**src/rtl/divider_seq.sv**
```systemverilog
// divider_seq: 16-by-8 unsigned restoring divider, one quotient bit per clock, MSB first
//   clk_system  rising-edge clock
//   rst_system  asynchronous active-low reset
//   start       request, honoured only in IDLE; P and B are captured with it
//   P, B        16-bit dividend, 8-bit divisor
//   busy        high while quotient bits are being produced
//   done        one-cycle pulse when Q/R/dz have just been updated
//   Q, R, dz    registered quotient, remainder and divide-by-zero flag
module divider_seq (
  input  logic        clk_system,
  input  logic        rst_system,
  input  logic        start,
  input  logic [15:0] P,
  input  logic [7:0]  B,
  output logic        busy,
  output logic        done,
  output logic [15:0] Q,
  output logic [7:0]  R,
  output logic        dz
);
  typedef enum logic [1:0] {IDLE, RUN, DONE} state_t;
  state_t state, state_n;
  logic [15:0] dvd, quo;
  logic [7:0] dvs, rem, rem_n;
  logic [8:0] trial;
  logic [3:0] cnt;
  logic ge;
  always_ff @(posedge clk_system or negedge rst_system)
    if (!rst_system) state <= IDLE;
    else state <= state_n;
  always_comb
    state_n = state == IDLE ? (start ? (B == 8'd0 ? DONE : RUN) : IDLE) :
              state == RUN  ? (cnt == 4'd0 ? DONE : RUN) : IDLE;
  always_comb begin
    busy = state == RUN;
    done = state == DONE;
  end
  // The remainder before the shift is always below the divisor, so after the
  // subtract it fits in 8 bits and the subtract can run modulo 256.
  always_comb begin
    trial = {rem, dvd[cnt]};
    ge = trial >= {1'b0, dvs};
    rem_n = trial[7:0] - (ge ? dvs : 8'd0);
  end
  always_ff @(posedge clk_system or negedge rst_system)
    if (!rst_system) begin
      dvd <= '0;
      dvs <= '0;
      rem <= '0;
      quo <= '0;
      cnt <= '0;
      Q <= '0;
      R <= '0;
      dz <= 1'b0;
    end else if (state == IDLE && start) begin
      if (B == 8'd0) begin
        Q <= 16'hFFFF;
        R <= 8'h00;
        dz <= 1'b1;
      end else begin
        dvd <= P;
        dvs <= B;
        rem <= '0;
        quo <= '0;
        cnt <= 4'd15;
      end
    end else if (state == RUN) begin
      rem <= rem_n;
      quo <= {quo[14:0], ge};
      cnt <= cnt - 4'd1;
      if (cnt == 4'd0) begin
        Q <= {quo[14:0], ge};
        R <= rem_n;
        dz <= 1'b0;
      end
    end
endmodule
```
**config.mk**
```make
export PLATFORM = ihp-sg13g2
export DESIGN_NAME = divider_seq
export DESIGN_NICKNAME = d
export VERILOG_FILES = /design/src/rtl/divider_seq.sv
export SDC_FILE = /design/constraint.sdc
export NUM_CORES = 1
export LEC_CHECK = 0
export BUFFER_PORTS_ARGS = -buffer_cell sg13g2_buf_2
export CAP_MARGIN = 20
export CORE_UTILIZATION = 55
export DETAILED_ROUTE_END_ITERATION = 12
export GPL_ROUTABILITY_DRIVEN = 0
export PLACE_DENSITY = 0.8
export SYNTH_ARGS = -nofsm -noshare
export SYNTH_HDL_FRONTEND = slang
export SYNTH_SLANG_ARGS = --single-unit
```
**constraint.sdc**
```tcl
create_clock -name clk_system -period 1.84 [get_ports clk_system]
set_input_delay 0.184 -clock clk_system [delete_from_list [all_inputs] [get_ports clk_system]]
set_output_delay 0.184 -clock clk_system [all_outputs]
set_load 0.03 [all_outputs]
```
# --- Yosys cells after proc, flatten, opt, wreduce, memory -nomap -nowiden ---
# Index checks and enable logic that the tools add are counted.
classes:
  addsub: 2
  mul: 0
  div_mod_pow: 0
  n_lt_le_gt_ge: 2
  n_eq_ne: 4
  shifts: 0
  muxes: 29
  bitwise: 1
  n_reduce_logical: 9
op_table:
  columns: ["op", "count"]
  rows:
  - ["$mux W16", 4]
  - ["$mux W8", 8]
  - ["$mux W15", 3]
  - ["$mux W4", 3]
  - ["$mux W2", 5]
  - ["$ge A9 B8 Y1", 1]
  - ["$logic_not A8 Y1", 1]
  - ["$sub A8 B8 Y8", 1]
  - ["$lt A4 B5 Y1 const B", 1]
  - ["$mux W1", 5]
  - ["$bmux W1 S4", 1]
  - ["$logic_not A4 Y1", 1]
  - ["$reduce_and A2 Y1", 2]
  - ["$reduce_bool A2 Y1", 2]
  - ["$sub A4 B1 Y4 const B", 1]
  - ["$reduce_and A3 Y1", 1]
  - ["$eq A2 B1 Y1 const B", 1]
  - ["$eq A2 B2 Y1 const B", 1]
  - ["$logic_not A2 Y1", 1]
  - ["$ne A2 B1 Y1 const B", 1]
  - ["$ne A2 B2 Y1 const B", 1]
  - ["$logic_and A1 B1 Y1", 1]
  - ["$not A1 Y1", 1]
word_totals:
  reg_bits: 78
  latchBits: 0
  ram_bits: 0
  mem_bits_ro: 0
  inputBits: 27
  output_inout_bits: 27
  word_cells: 56
  memories: 0

# --- Depth between registers and ports, before layout ---
# Gate-level depths: netlist of the first run.
depth:
  ltp_word: 8
  ltp_mapped: 12
  mapped_depth_nobuf: 9

# --- Least setup slack after synthesis of the first run ---
# Ideal clock, no wire load.
synth_path:
  path_type: "flip-flop to flip-flop"
  startpoint: "register cnt[2]"
  endpoint: "register rem[5]"
  setup_time_ns: 0.135
  t_arrival_ns: 1.502
  required_ns: 1.705
  path_slack_ns: 0.203
  stages_incl_launch_ff: 11
  path_buffers: 1
  synth_period_minus_slack_ns: 1.637
  cell_sequence: "dfrbpq_1 > buf_16 > mux2_1 > a221oi_1 > a22oi_1 > o21ai_1 > o21ai_1 > a21o_1 > a21oi_2 > mux2_1 > o21ai_1"
synth_via:
  elab_chain_len: 7
synth_lines:
  columns: ["element", "line_no", "text"]
  rows:
  - ["start: declaration", "26", "logic [3:0] cnt;"]
  - ["start signal: assignment", "70", "cnt <= cnt - 4'd1;"]
  - ["$bmux W1 S4 *", "41", "trial = {rem, dvd[cnt]};"]
  - ["$mux W1 (implied by the code) *", "41", null]
  - ["$ge A9 B8 Y1", "42", "ge = trial >= {1'b0, dvs};"]
  - ["$mux W8", "43", "rem_n = trial[7:0] - (ge ? dvs : 8'd0);"]
  - ["$sub A8 B8 Y8 *", "43", null]
  - ["$mux W8 *", "67", "end else if (state == RUN) begin"]
  - ["$mux W8 *", "55", "end else if (state == IDLE && start) begin"]
  - ["end signal: assignment", "68", "rem <= rem_n;"]
  - ["end: declaration", "24", "logic [7:0] dvs, rem, rem_n;"]
# Every way passes the cells marked *; elsewhere a longest branch is shown, timed or not. The select of a mux whose other input is x is not followed.
# A chain may end at the register's enable or synchronous reset.

# --- Worst setup path after layout of the first run ---
layout_path:
  startpoint: "register cnt[2]"
  endpoint: "register R[6]"
layout_via:
  elab_chain_len: 8
  word_cells_on_any_way: 11
  cone_classes: "add/sub: 1; order compare: 1; mux: 6; reduce/logical: 3"
layout_lines:
  columns: ["element", "line_no", "text"]
  rows:
  - ["$bmux W1 S4", "41", null]
  - ["$mux W1 (implied by the code)", "41", null]
  - ["$ge A9 B8 Y1", "42", null]
  - ["$mux W8", "43", null]
  - ["$sub A8 B8 Y8", "43", null]
  - ["$mux W8", "71", "if (cnt == 4'd0) begin"]
  - ["$mux W8", "67", null]
  - ["$mux W8", "55", null]
  - ["end signal: assignment", "73", "R <= rem_n;"]
  - ["end: declaration", "18", "output logic [7:0] R,"]
# Parallel ways exist; a longest one is shown, timed or not. The select of a mux whose other input is x is not followed.

==> summary by stage, run 1 <==
Clock tree
Hold repair after CTS inserted 0 buffers. The clock tree synthesis step divided the H-tree into 4 levels. The clock transition at the registers of the reported paths is 30 ps. Counting every sink on the clock net gives 78.

The number of buffers inserted during clock tree synthesis is 17. TritonCTS built the clock tree. In this run the deepest clock path goes through 2 buffers. For the worst-skew pair, the clock arrives at the later sink with an insertion delay of 330 ps. The root buffer cell is buf_4.

Floorplanning
The vertical extent of the die is 149 um. The core region is 12400 um^2. The initialized floorplan defines 29 standard-cell rows. The initial standard-cell utilization of the core is 0.571. The die covers 22100 um^2. Measured along the x axis, the die boundary spans 149 um. The number of well taps is 0. The total I/O pin count is 54.

Route
For this block, the initial DRC count from the detailed router was 229. The aggregate routed wire length is 12300 um. Dividing the detail-routed wire length by the instance count gives 24.3 um. The number of nets with antenna violations after detailed routing is 0. In the routed design, unresolved DRC markers number 0. The via count is 3203. The number of vias per cell is 6.36.

The first TritonRoute pass finished after 4 iterations.

Place
The count of buffers from port buffering is 53. Summing all placed instances gives a cell area of 7700 um^2. The total half-perimeter wirelength after legalization and detailed placement is 9260 um.

The worst-case setup slack after placement is -26.5 ps. The post-placement cell count is 477.

STA
The post-route fraction of the period consumed by the critical path is 0.949. The slew of the pin with the lowest slew margin is 297 ps. Headroom to the max-slew limit came out at 0.882. The final count of hold timing violations came to 0. The sum of negative setup slack is 0 ps. For this run, the top clock speed supported by timing is 573 MHz. The final setup skew is 3.84 ps.

Setup violations remaining at the end of the flow were counted as 0. The number of max-slew violations in the final report was 0. Setup slack on the critical path of the routed design comes to 94.6 ps. The number of max-fanout violations in the final report is 1. The worst path in the final design needs a cycle of 1750 ps, including I/O delays and setup. Hold timing on the final database bottoms out at a slack of 45.1 ps. Setup repair after global routing could not meet its margin everywhere.

Synth
The mapped netlist covers 7090 um^2. Of the synthesized area, sequential elements account for 0.539. In the synthesized netlist, the number of instances is 398. Among all flip-flop cells after synthesis, the most frequent one is dfrbpq_1.

The number of nets in the synthesized netlist is 425. A synthesized cell averages 17.8 um^2. For this run, the number of Yosys warnings is 1. The dominant cell type by area after synthesis is dfrbpq_1. Of the post-synthesis cell area, the dominant cell type holds 0.539. The synthesized design contains 78 register bits. Yosys attributes the largest share of cell area to dfrbpq_1 (54%), mux2_1 (9.2%), o21ai_1 (5.1%). The synthesized netlist contains 32 unique library cells.

Flow run
The tool flagged a number of max-cap violations equal to 0.

Critical path
For this design, the slowest cell found on the critical path is mux4_1. On the worst path, the slowest cell contributes a delay of 240 ps. By instance count, the cell type seen most on the critical path is o21ai_1. The largest fanout on the critical path is 7. The setup check on the worst reg-to-reg path leaves a slack of 90 ps. The endpoint class of the critical path is a register. The signal on the critical path passes through mux4_1 > a21oi_2 > a22oi_1 > o21ai_1 > buf_2 > o21ai_1 > nand3_1 > xnor2_1 > o21ai_1 > nand3_1. At the worst endpoint, the required time is 2040 ps. The type of origin of the critical path is a register. The critical path class is register to register. The arrival time of the worst setup path is 1950 ps.

Run status
The checks that failed: fanout limit. The run finished, with violations left.

Final layout
The multi-input logic area is 2810 um^2. 0 antenna diodes ended up in the layout. The final instance area is 8180 um^2.

Of the cells placed in the final design, the portion with a size suffix greater than 1 is 0.163. Leaving out fill and tap cells, the most frequent cells in the layout are dfrbpq_1 (76), buf_2 (55), buf_1 (52). The final layout contains 531 nets. The register area is 3820 um^2. The share of the core filled with cells is 0.659.

Leaving out fill and tap cells, the most frequent cell in the layout is dfrbpq_1. The final non-filler cell total is 504. The area growth from synthesis to layout is 15.4%. Fill cells in the final layout number 603.

GRT
Summed over all layers, the global routing overflow is 0. The number of antenna violations at the first check in global routing was 0. Entering global routing, the biggest net connects 17 pins. The first global-routing pass estimated 20200 um of wire.

The via count of the first global-routing pass is 3338. For this run, the total global-route usage over all layers was measured as 0.0795.

Power
The leakage power figure is 315 nW. After layout, the design draws a total of 7.82 mW. The peak ir drop on the vdd network is 11700 uV. The power per unit of standard cell area is 956 nW/um^2.

Worst hold path
The type of the worst min-delay path is input port to register.
[path summary, 6_finish.rpt]
| check | from | to | cells past startpoint |
|---|---|---|---|
| min in group asynchronous | rst_system | dvs[0] | 1 |
| worst min register to register | Q[14] | Q[14] | 2 |
| max in group asynchronous | rst_system | Q[15] | 3 |
| worst min-delay path | P[13] | dvd[13] | 2 |
| worst max-delay path | cnt[2] | R[6] | 10 |
| worst max register to register | cnt[2] | R[6] | 10 |
[cell usage after synthesis, types with 3 or more instances]
library cell / count
nand3_1: 23
nor2b_1: 10
and2_1: 3
xnor2_1: 5
or3_1: 4
mux2_1: 36
buf_1: 16
nor2_1: 20
nor4_1: 4
o21ai_1: 40
nand2b_1: 5
a22oi_1: 18
a221oi_1: 5
nor3_1: 5
nand2_1: 26
dfrbpq_1: 78
nand4_1: 6
a21o_1: 10
inv_1: 48
a21oi_1: 18
[flip-flops by register name, indices dropped and copies added, names as in the netlist]
register and cells:
cnt 4, dz 1, R 8, Q 16
rem 8, state 2, dvs 8, dvd 16
quo 15
[critical path: cells and delay by family (launching register included)]
kind            cells  cell delay [ps]
compound gates      5              620
mux                 1              240
simple gates        2              250
xor+xnor            1              180
buf+inv             1              120
flops               1              230
[repair_timing]
action / 4_1_cts / 5_1_grt
setup endpoints to repair: 6 / 10
setup buffers: 2 / 6
gates resized for setup: 1 / 6
pin swaps: 2 / 17
[layer usage]
| metal | vias up | wire [um] | GRT usage |
|---|---|---|---|
| Metal5 | - | 1 | 0 |
| Metal4 | 4 | 575 | 0.00375 |
| Metal3 | 90 | 5320 | 0.127 |
| Metal2 | 1449 | 6350 | 0.196 |
| Metal1 | 1660 | - | - |
[cell families (layout without fill, tap and decap cells)]
kind of cell	Yosys count	after routing	share of synthesized area
flops	78	78	0.539
simple gates	112	112	0.139
mux	39	39	0.106
buf+inv	68	174	0.0655
xor+xnor	7	7	0.0143
compound gates	94	94	0.136
[final cells by class]
type / count / area share
Multi-Input combinational cell: 252 / 0.344
Clock inverter: 2 / 0.00133
Clock buffer: 17 / 0.0479
Timing Repair Buffer: 107 / 0.107
Inverter: 48 / 0.0319
Sequential cell: 78 / 0.468
[report_power, final]
group | internal, mW | total (mW) | switching, mW
sequential | 3.41 | 3.80 | 0.382
clock | 0.657 | 1.09 | 0.429
combinational | 1.31 | 2.94 | 1.63
Note: power is estimated with default switching activity, not from simulation.
==> run 2, diff against run 1 <==
- CORE_ASPECT_RATIO: not set -> 1.75
==> summary by stage, run 2 (synthesis results as in run 1) <==
Final layout
Largest regs: Q (16), dvd (16), quo (15) (unchanged). The diode insertion count for antenna repair came to 0 (unchanged). The final-layout fill cell count is 560 (was 603).

The multi-input logic area is 2810 um^2 (about the same). The area growth from synthesis to layout is 19.5% (was 15.4%). Highest-count cells in the layout ignoring fill and taps: dfrbpq_1 (76), buf_2 (56), inv_1 (50) (was dfrbpq_1 (76), buf_2 (55), buf_1 (52)). The fraction of final layout cells sized beyond drive strength 1 came to 0.168 (was 0.163).

The final instance area was 8480 um^2 (was 8180 um^2). The register area is 3820 um^2 (unchanged). The final net count is 522 (was 531).

The most common library cell in the layout ignoring fill and taps is dfrbpq_1 (unchanged).

STA
The slew of the pin with the lowest slew margin is 298 ps (was 297 ps). The smallest hold slack is 88.9 ps (was 45.1 ps). The final count of hold timing violations is 0 (unchanged). The post-route fraction of the period consumed by the critical path came to 0.942 (was 0.949). The total of endpoints with negative setup slack in the final report was 0 (unchanged). The worst slew margin relative to its limit is 0.881 (was 0.882). The number of max-slew violations in the final report is 0 (unchanged).

The highest achievable clock rate is 577 MHz (was 573 MHz). The smallest setup slack after layout is 106 ps (was 94.6 ps). The number of max-fanout violations in the final report is 1 (unchanged). The time the final worst path needs with I/O delays and setup is 1730 ps (was 1750 ps). The final setup skew is 10.6 ps (was 3.84 ps).

Route
The number of remaining DRC errors was 0 (unchanged). The amount of wire on Metal4 after detailed routing is 646 um (was 575 um). The number of detailed-routing iterations run before antenna repair is 4 (unchanged).

The highest metal layer with signal wires is Metal5 (unchanged). The sum of Metal3 wire segment lengths after detailed routing is 4560 um (was 5320 um). The number of design-rule violations left by the first detailed-router iteration is 177 (was 229). The aggregate routed wire length is 13200 um (was 12300 um).

The post-detailed-route wirelength per cell is 26.6 um (was 24.3 um). The number of nets with antenna violations after detailed routing is 0 (unchanged). The length of routed wiring on Metal2 is 7940 um (was 6350 um). The via count is 3220 (was 3203). The number of vias per cell was 6.51 (was 6.36).

GRT
The global-route wire length before repair is 21400 um (was 20200 um). The via count of the first global-routing pass is 3161 (was 3338). The residual overflow from global routing is 0 (unchanged). The pin count of the biggest net entering global routing is 17 (unchanged). The number of antenna violations at the first check in global routing is 0 (unchanged). The global-route usage over all layers is 0.0871 (was 0.0795).

Critical path
The endpoint class of the critical path is a register (unchanged). The type of origin of the critical path is a register (unchanged). The internal reg-to-reg setup slack is 110 ps (was 90 ps).

The endpoint of the worst-slack reg-to-reg timing path was rem[7] (was R[6]). The delay of the slowest cell on the worst path is 240 ps (about the same). The largest fanout on the critical path was 7 (unchanged).

The family with the most delay on the worst path is compound AO/OA/AOI/OAI gates (unchanged). The total buffers and inverters traversed by the critical path is 2 (was 1). The number of cells on the worst reg-to-reg path is 11 (was 10).

The worst flop-to-flop path startpoint is cnt[2] (unchanged). The worst-path cell with the longest stage delay is dfrbpq_2 (was mux4_1). The critical path class is register to register (unchanged). Cell-by-cell trace of the critical path: mux4_1 > a21oi_1 > a22oi_1 > buf_2 > o21ai_1 > buf_2 > o21ai_1 > nand3_1 > a21o_2 > nand4_1 > nand4_1 (was mux4_1 > a21oi_2 > a22oi_1 > o21ai_1 > buf_2 > o21ai_1 > nand3_1 > xnor2_1 > o21ai_1 > nand3_1). The required time of the critical path was 1990 ps (was 2040 ps). The arrival time of the worst setup path is 1880 ps (was 1950 ps).

Clock tree
The clock transition at the registers of the reported paths is 30 ps (about the same). The root buffer cell is buf_8 (was buf_4). The TritonCTS clock tree is built (unchanged). The number of clock sinks is 78 (unchanged). The number of buffers inserted by hold repair at cts is 0 (unchanged).

The depth of the CTS H-tree is 4 (unchanged). The worst-case clock buffer depth is 2 (unchanged). The number of buffers inserted during clock tree synthesis was 17 (unchanged). The insertion delay of the later-clocked pin in the worst-skew pair was 290 ps (was 330 ps).

Power
The peak ir drop on the vdd network is 17000 uV (was 11700 uV). The power per unit of standard cell area came to 1010 nW/um^2 (was 956 nW/um^2). The total internal power is 6.01 mW (was 5.38 mW). The switching power as a share of total power was 0.300 (was 0.312). The share of power burned in the clock network is 0.211 (was 0.139). The leakage power figure came to 327 nW (was 315 nW). The relative contribution of sequential cells to total power is 0.446 (was 0.485). The switching power is 2.58 mW (was 2.44 mW). The combinational share of power is 0.342 (was 0.376).

Floorplanning
The initial standard-cell utilization of the core was 0.563 (was 0.571). The total I/O pin count is 54 (unchanged). The vertical extent of the die is 185 um (was 149 um).

The chip width is 121 um (was 149 um). The core area is 12600 um^2 (was 12400 um^2). The number of well taps was 0 (unchanged).

The number of core rows is 39 (was 29). The total die area came to 22400 um^2 (was 22100 um^2).

Place
The cell area reported after detailed placement is 7680 um^2 (was 7700 um^2). The total half-perimeter wirelength after legalization and detailed placement is 10200 um (was 9260 um). The count of buffers from port buffering is 53 (unchanged). The worst-case setup slack after placement is -1.76 ps (was -26.5 ps).

Worst hold path
The hold path endpoint was dvd[14] (was dvd[13]). The type of the worst min-delay path was input port to register (unchanged). The source of the worst hold timing path is P[14] (was P[13]). The worst hold path cell count came to 2 (unchanged).

Run status
Run status: complete, but fails checks (unchanged). Violations in the final reports: fanout limit (unchanged).

Flow run
The number of maximum-capacitance violations is 0 (unchanged).
## run 2: metal layers
metal,vias to the layer above,GRT usage
Metal1,1650,-
Metal2,1450,0.248
Metal3,118,0.108
Metal4,2,0.00827
Metal5,-,0
## run 2: how the worst max path moves through the flow
stage                       from      to  slack (ps)  depth (start not counted)
after floorplan           cnt[2]  rem[5]         200                         10
after global placement    cnt[2]  rem[5]         100                          9
after detailed placement  cnt[2]    R[6]          -2                          9
after CTS                 cnt[2]  rem[7]           1                          9
after global routing      cnt[0]  rem[7]          -1                         11
final                     cnt[2]  rem[7]         110                         11
## run 2: per-stage QoR
stage                      util  cells  power [mW]  setup TNS [ps]
after floorplan               -    398        5.90               0
after global placement    0.610    474        6.57               0
after detailed placement  0.610    474        6.68           -1.76
after CTS                 0.671    494        8.57               0
after global routing      0.673    495        9.06           -1.45
final                     0.673    495        8.58               0
## run 2: power groups by stage
stage	clock network, mW	logic, mW	registers (mW)
6_report	1.81	2.94	3.83
4_1_cts	1.84	2.90	3.83
5_1_grt	1.90	3.25	3.91
3_5_place_dp	0	2.84	3.84
2_1_floorplan	0	2.00	3.91
3_3_place_gp	0	2.75	3.83
## run 2: what timing repair did
action | CTS | global route
pin swaps | 1 | 2
resized for setup | 0 | 6
setup buffers | 1 | 1
setup endpoints to repair | 2 | 12
cloned | 0 | 0
## run 2: final cells by class
| type | count | area share |
|---|---|---|
| clock inverter | 2 | 0.00128 |
| clock buffer | 17 | 0.0884 |
| multi-input combinational | 252 | 0.332 |
| timing repair buffer | 98 | 0.0967 |
| sequential | 78 | 0.451 |
| inverter | 48 | 0.0308 |
==> run 3, diff against run 2 <==
- CORE_UTILIZATION: 55 -> 52
- PLACE_DENSITY: 0.8 -> 0.79
- clock period: 1.84 -> 1.4 ns (I/O delays scaled with it)
==> summary by stage, run 3 (synthesis results as in run 1) <==
Run status
Run status: complete, but fails checks (unchanged). Violations in the final reports: fanout limit, setup timing (was fanout limit).

GRT
The residual overflow from global routing is 0 (unchanged). The number of antenna violations at the first check in global routing came to 0 (unchanged). The pin count of the biggest net entering global routing came to 17 (unchanged). The global-route usage over all layers is 0.0924 (was 0.0871).

The global-route wire length before repair is 23800 um (was 21400 um). The via count of the first global-routing pass is 3497 (was 3161).

STA
The sum of negative setup slack is -4470 ps (was 0 ps). Setup repair after global routing could not meet its margin everywhere. The slew of the pin with the lowest slew margin came to 225 ps (was 298 ps).

The total of endpoints with negative setup slack in the final report is 18 (was 0). The number of max-fanout violations in the final report is 1 (unchanged). The number of max-slew violations in the final report is 0 (unchanged). The worst slew margin relative to its limit is 0.910 (was 0.881). The final count of hold timing violations came to 0 (unchanged). The final setup skew is 7.44 ps (was 10.6 ps).

The post-route fraction of the period consumed by the critical path is 1.26 (was 0.942). The smallest setup slack after layout is -358 ps (was 106 ps). The time the final worst path needs with I/O delays and setup is 1760 ps (was 1730 ps). The highest achievable clock rate is 569 MHz (was 577 MHz).

Critical path
The required time of the critical path is 1570 ps (was 1990 ps). The critical path class is register to register (unchanged). The arrival time of the worst setup path is 1930 ps (was 1880 ps). The endpoint class of the critical path is a register (unchanged). The type of origin of the critical path is a register (unchanged). The largest fanout on the critical path is 5 (was 7).

Worst hold path
The type of the worst min-delay path is input port to register (unchanged).

Final layout
The final non-filler cell total is 594 (was 495). The share of the core filled with cells is 0.705 (was 0.673). The diode insertion count for antenna repair is 0 (unchanged).

The final instance area came to 9360 um^2 (was 8480 um^2). Highest-count cells in the layout ignoring fill and taps: buf_1 (123), dfrbpq_1 (75), buf_2 (68) (was dfrbpq_1 (76), buf_2 (56), inv_1 (50)). The final net count is 608 (was 522).

The fraction of final layout cells sized beyond drive strength 1 is 0.190 (was 0.168). The area growth from synthesis to layout was 32.0% (was 19.5%). The most common library cell in the layout ignoring fill and taps is buf_1 (was dfrbpq_1). Largest regs: Q (16), dvd (16), quo (15) (unchanged).

Power
The combinational share of power came to 0.402 (was 0.342). The leakage power figure is 327 nW (about the same). The switching power as a share of total power was 0.307 (was 0.300).

The share of power burned in the clock network is 0.204 (was 0.211). The power per unit of standard cell area was 1340 nW/um^2 (was 1010 nW/um^2). The total internal power came to 8.68 mW (was 6.01 mW). The peak ir drop on the vdd network came to 11100 uV (was 17000 uV). The relative contribution of sequential cells to total power is 0.394 (was 0.446). The switching power is 3.84 mW (was 2.58 mW).

Clock tree
The root buffer cell is buf_8 (unchanged). The depth of the CTS H-tree came to 4 (unchanged). The clock transition at the registers of the reported paths came to 30 ps (about the same).

The worst-case clock buffer depth is 2 (unchanged). The number of buffers inserted during clock tree synthesis is 17 (unchanged). The number of clock sinks is 78 (unchanged). The insertion delay of the later-clocked pin in the worst-skew pair is 300 ps (was 290 ps). The TritonCTS clock tree is built (unchanged).

Route
The number of nets with antenna violations after detailed routing is 0 (unchanged). The number of vias per cell is 6.08 (was 6.51). The aggregate routed wire length is 15100 um (was 13200 um).

The via count came to 3613 (was 3220). The number of detailed-routing iterations run before antenna repair is 5 (was 4). The post-detailed-route wirelength per cell is 25.4 um (was 26.6 um). The number of design-rule violations left by the first detailed-router iteration is 308 (was 177). The number of remaining DRC errors is 0 (unchanged).

Place
The total half-perimeter wirelength after legalization and detailed placement is 11500 um (was 10200 um). The post-placement cell count is 549 (was 474). The cell area reported after detailed placement is 8310 um^2 (was 7680 um^2). The count of buffers from port buffering is 53 (unchanged).

Flow run
The number of maximum-capacitance violations was 0 (unchanged).

Floorplanning
The vertical extent of the die came to 189 um (was 185 um). The number of well taps is 0 (unchanged). The initial standard-cell utilization of the core is 0.534 (was 0.563). The total I/O pin count is 54 (unchanged). The core area was 13300 um^2 (was 12600 um^2). The number of core rows came to 40 (was 39).

The total die area is 23400 um^2 (was 22400 um^2). The chip width is 123 um (was 121 um).
## run 3: repair_timing
| item | CTS | global route |
|---|---|---|
| setup endpoints to repair | 18 | 35 |
| setup buffers | 8 | 7 |
| gates resized for setup | 17 | 7 |
| hold buffers | 0 | 0 |
| pin swaps | 24 | 24 |
## run 3: path summary, 6_finish.rpt
path / start / end / slack, ps / cells after the start
max: cnt[0] / R[6] / -360 / 12
max in group asynchronous: rst_system / dvs[3] / 900 / 3
min reg2reg: quo[7] / quo[7] / 290 / 2
max reg2reg: cnt[0] / R[6] / -360 / 12
min: P[14] / dvd[14] / 40 / 2
min in group asynchronous: rst_system / quo[2] / 60 / 1
## run 3: layout make-up
type / count / area (um^2)
Fill cell: 567 / 3920
Sequential cell: 78 / 3830
Multi-Input combinational cell: 252 / 2870
Timing Repair Buffer: 184 / 1550
Clock buffer: 30 / 844
Inverter: 48 / 261
Clock inverter: 2 / 10.9
## run 3: metrics by stage
| stage | total power, mW | hold WS, ps | setup WS [ps] |
|---|---|---|---|
| 4_1_cts | 12.4 | 24.6 | -296 |
| 3_3_place_gp | 9.27 | 275 | -254 |
| 5_1_grt | 13.2 | 15.4 | -439 |
| 6_report | 12.5 | 36.4 | -358 |
| 2_1_floorplan | 7.86 | 237 | -193 |
| 3_5_place_dp | 9.46 | 276 | -383 |
## run 3: critical path: stages (launching register included)
cell	delay, ps
dfrbpq_1	240
nor2b_1	170
a221oi_1	130
a22oi_1	120
buf_2	130
o21ai_1	70
buf_2	100
o21ai_1	100
nand3_1	140
xnor2_1	180
buf_1	100
o21ai_1	90
nand3_1	80
## run 3: metal layers
metal	global-route usage	wire length (um)	share of wire	vias up
Metal5	0	15	0.00099	-
Metal4	0.0184	1560	0.10	3
Metal3	0.106	4900	0.33	192
Metal2	0.269	8600	0.57	1590
Metal1	-	-	-	1828
## run 3: power by group through the flow
stage	registers [mW]	logic, mW	clock network [mW]
after floorplan	5.14	2.72	0
after global placement	4.92	4.35	0
after detailed placement	4.95	4.51	0
after CTS	4.94	4.89	2.58
after global routing	5.03	5.49	2.67
final	4.93	5.03	2.56
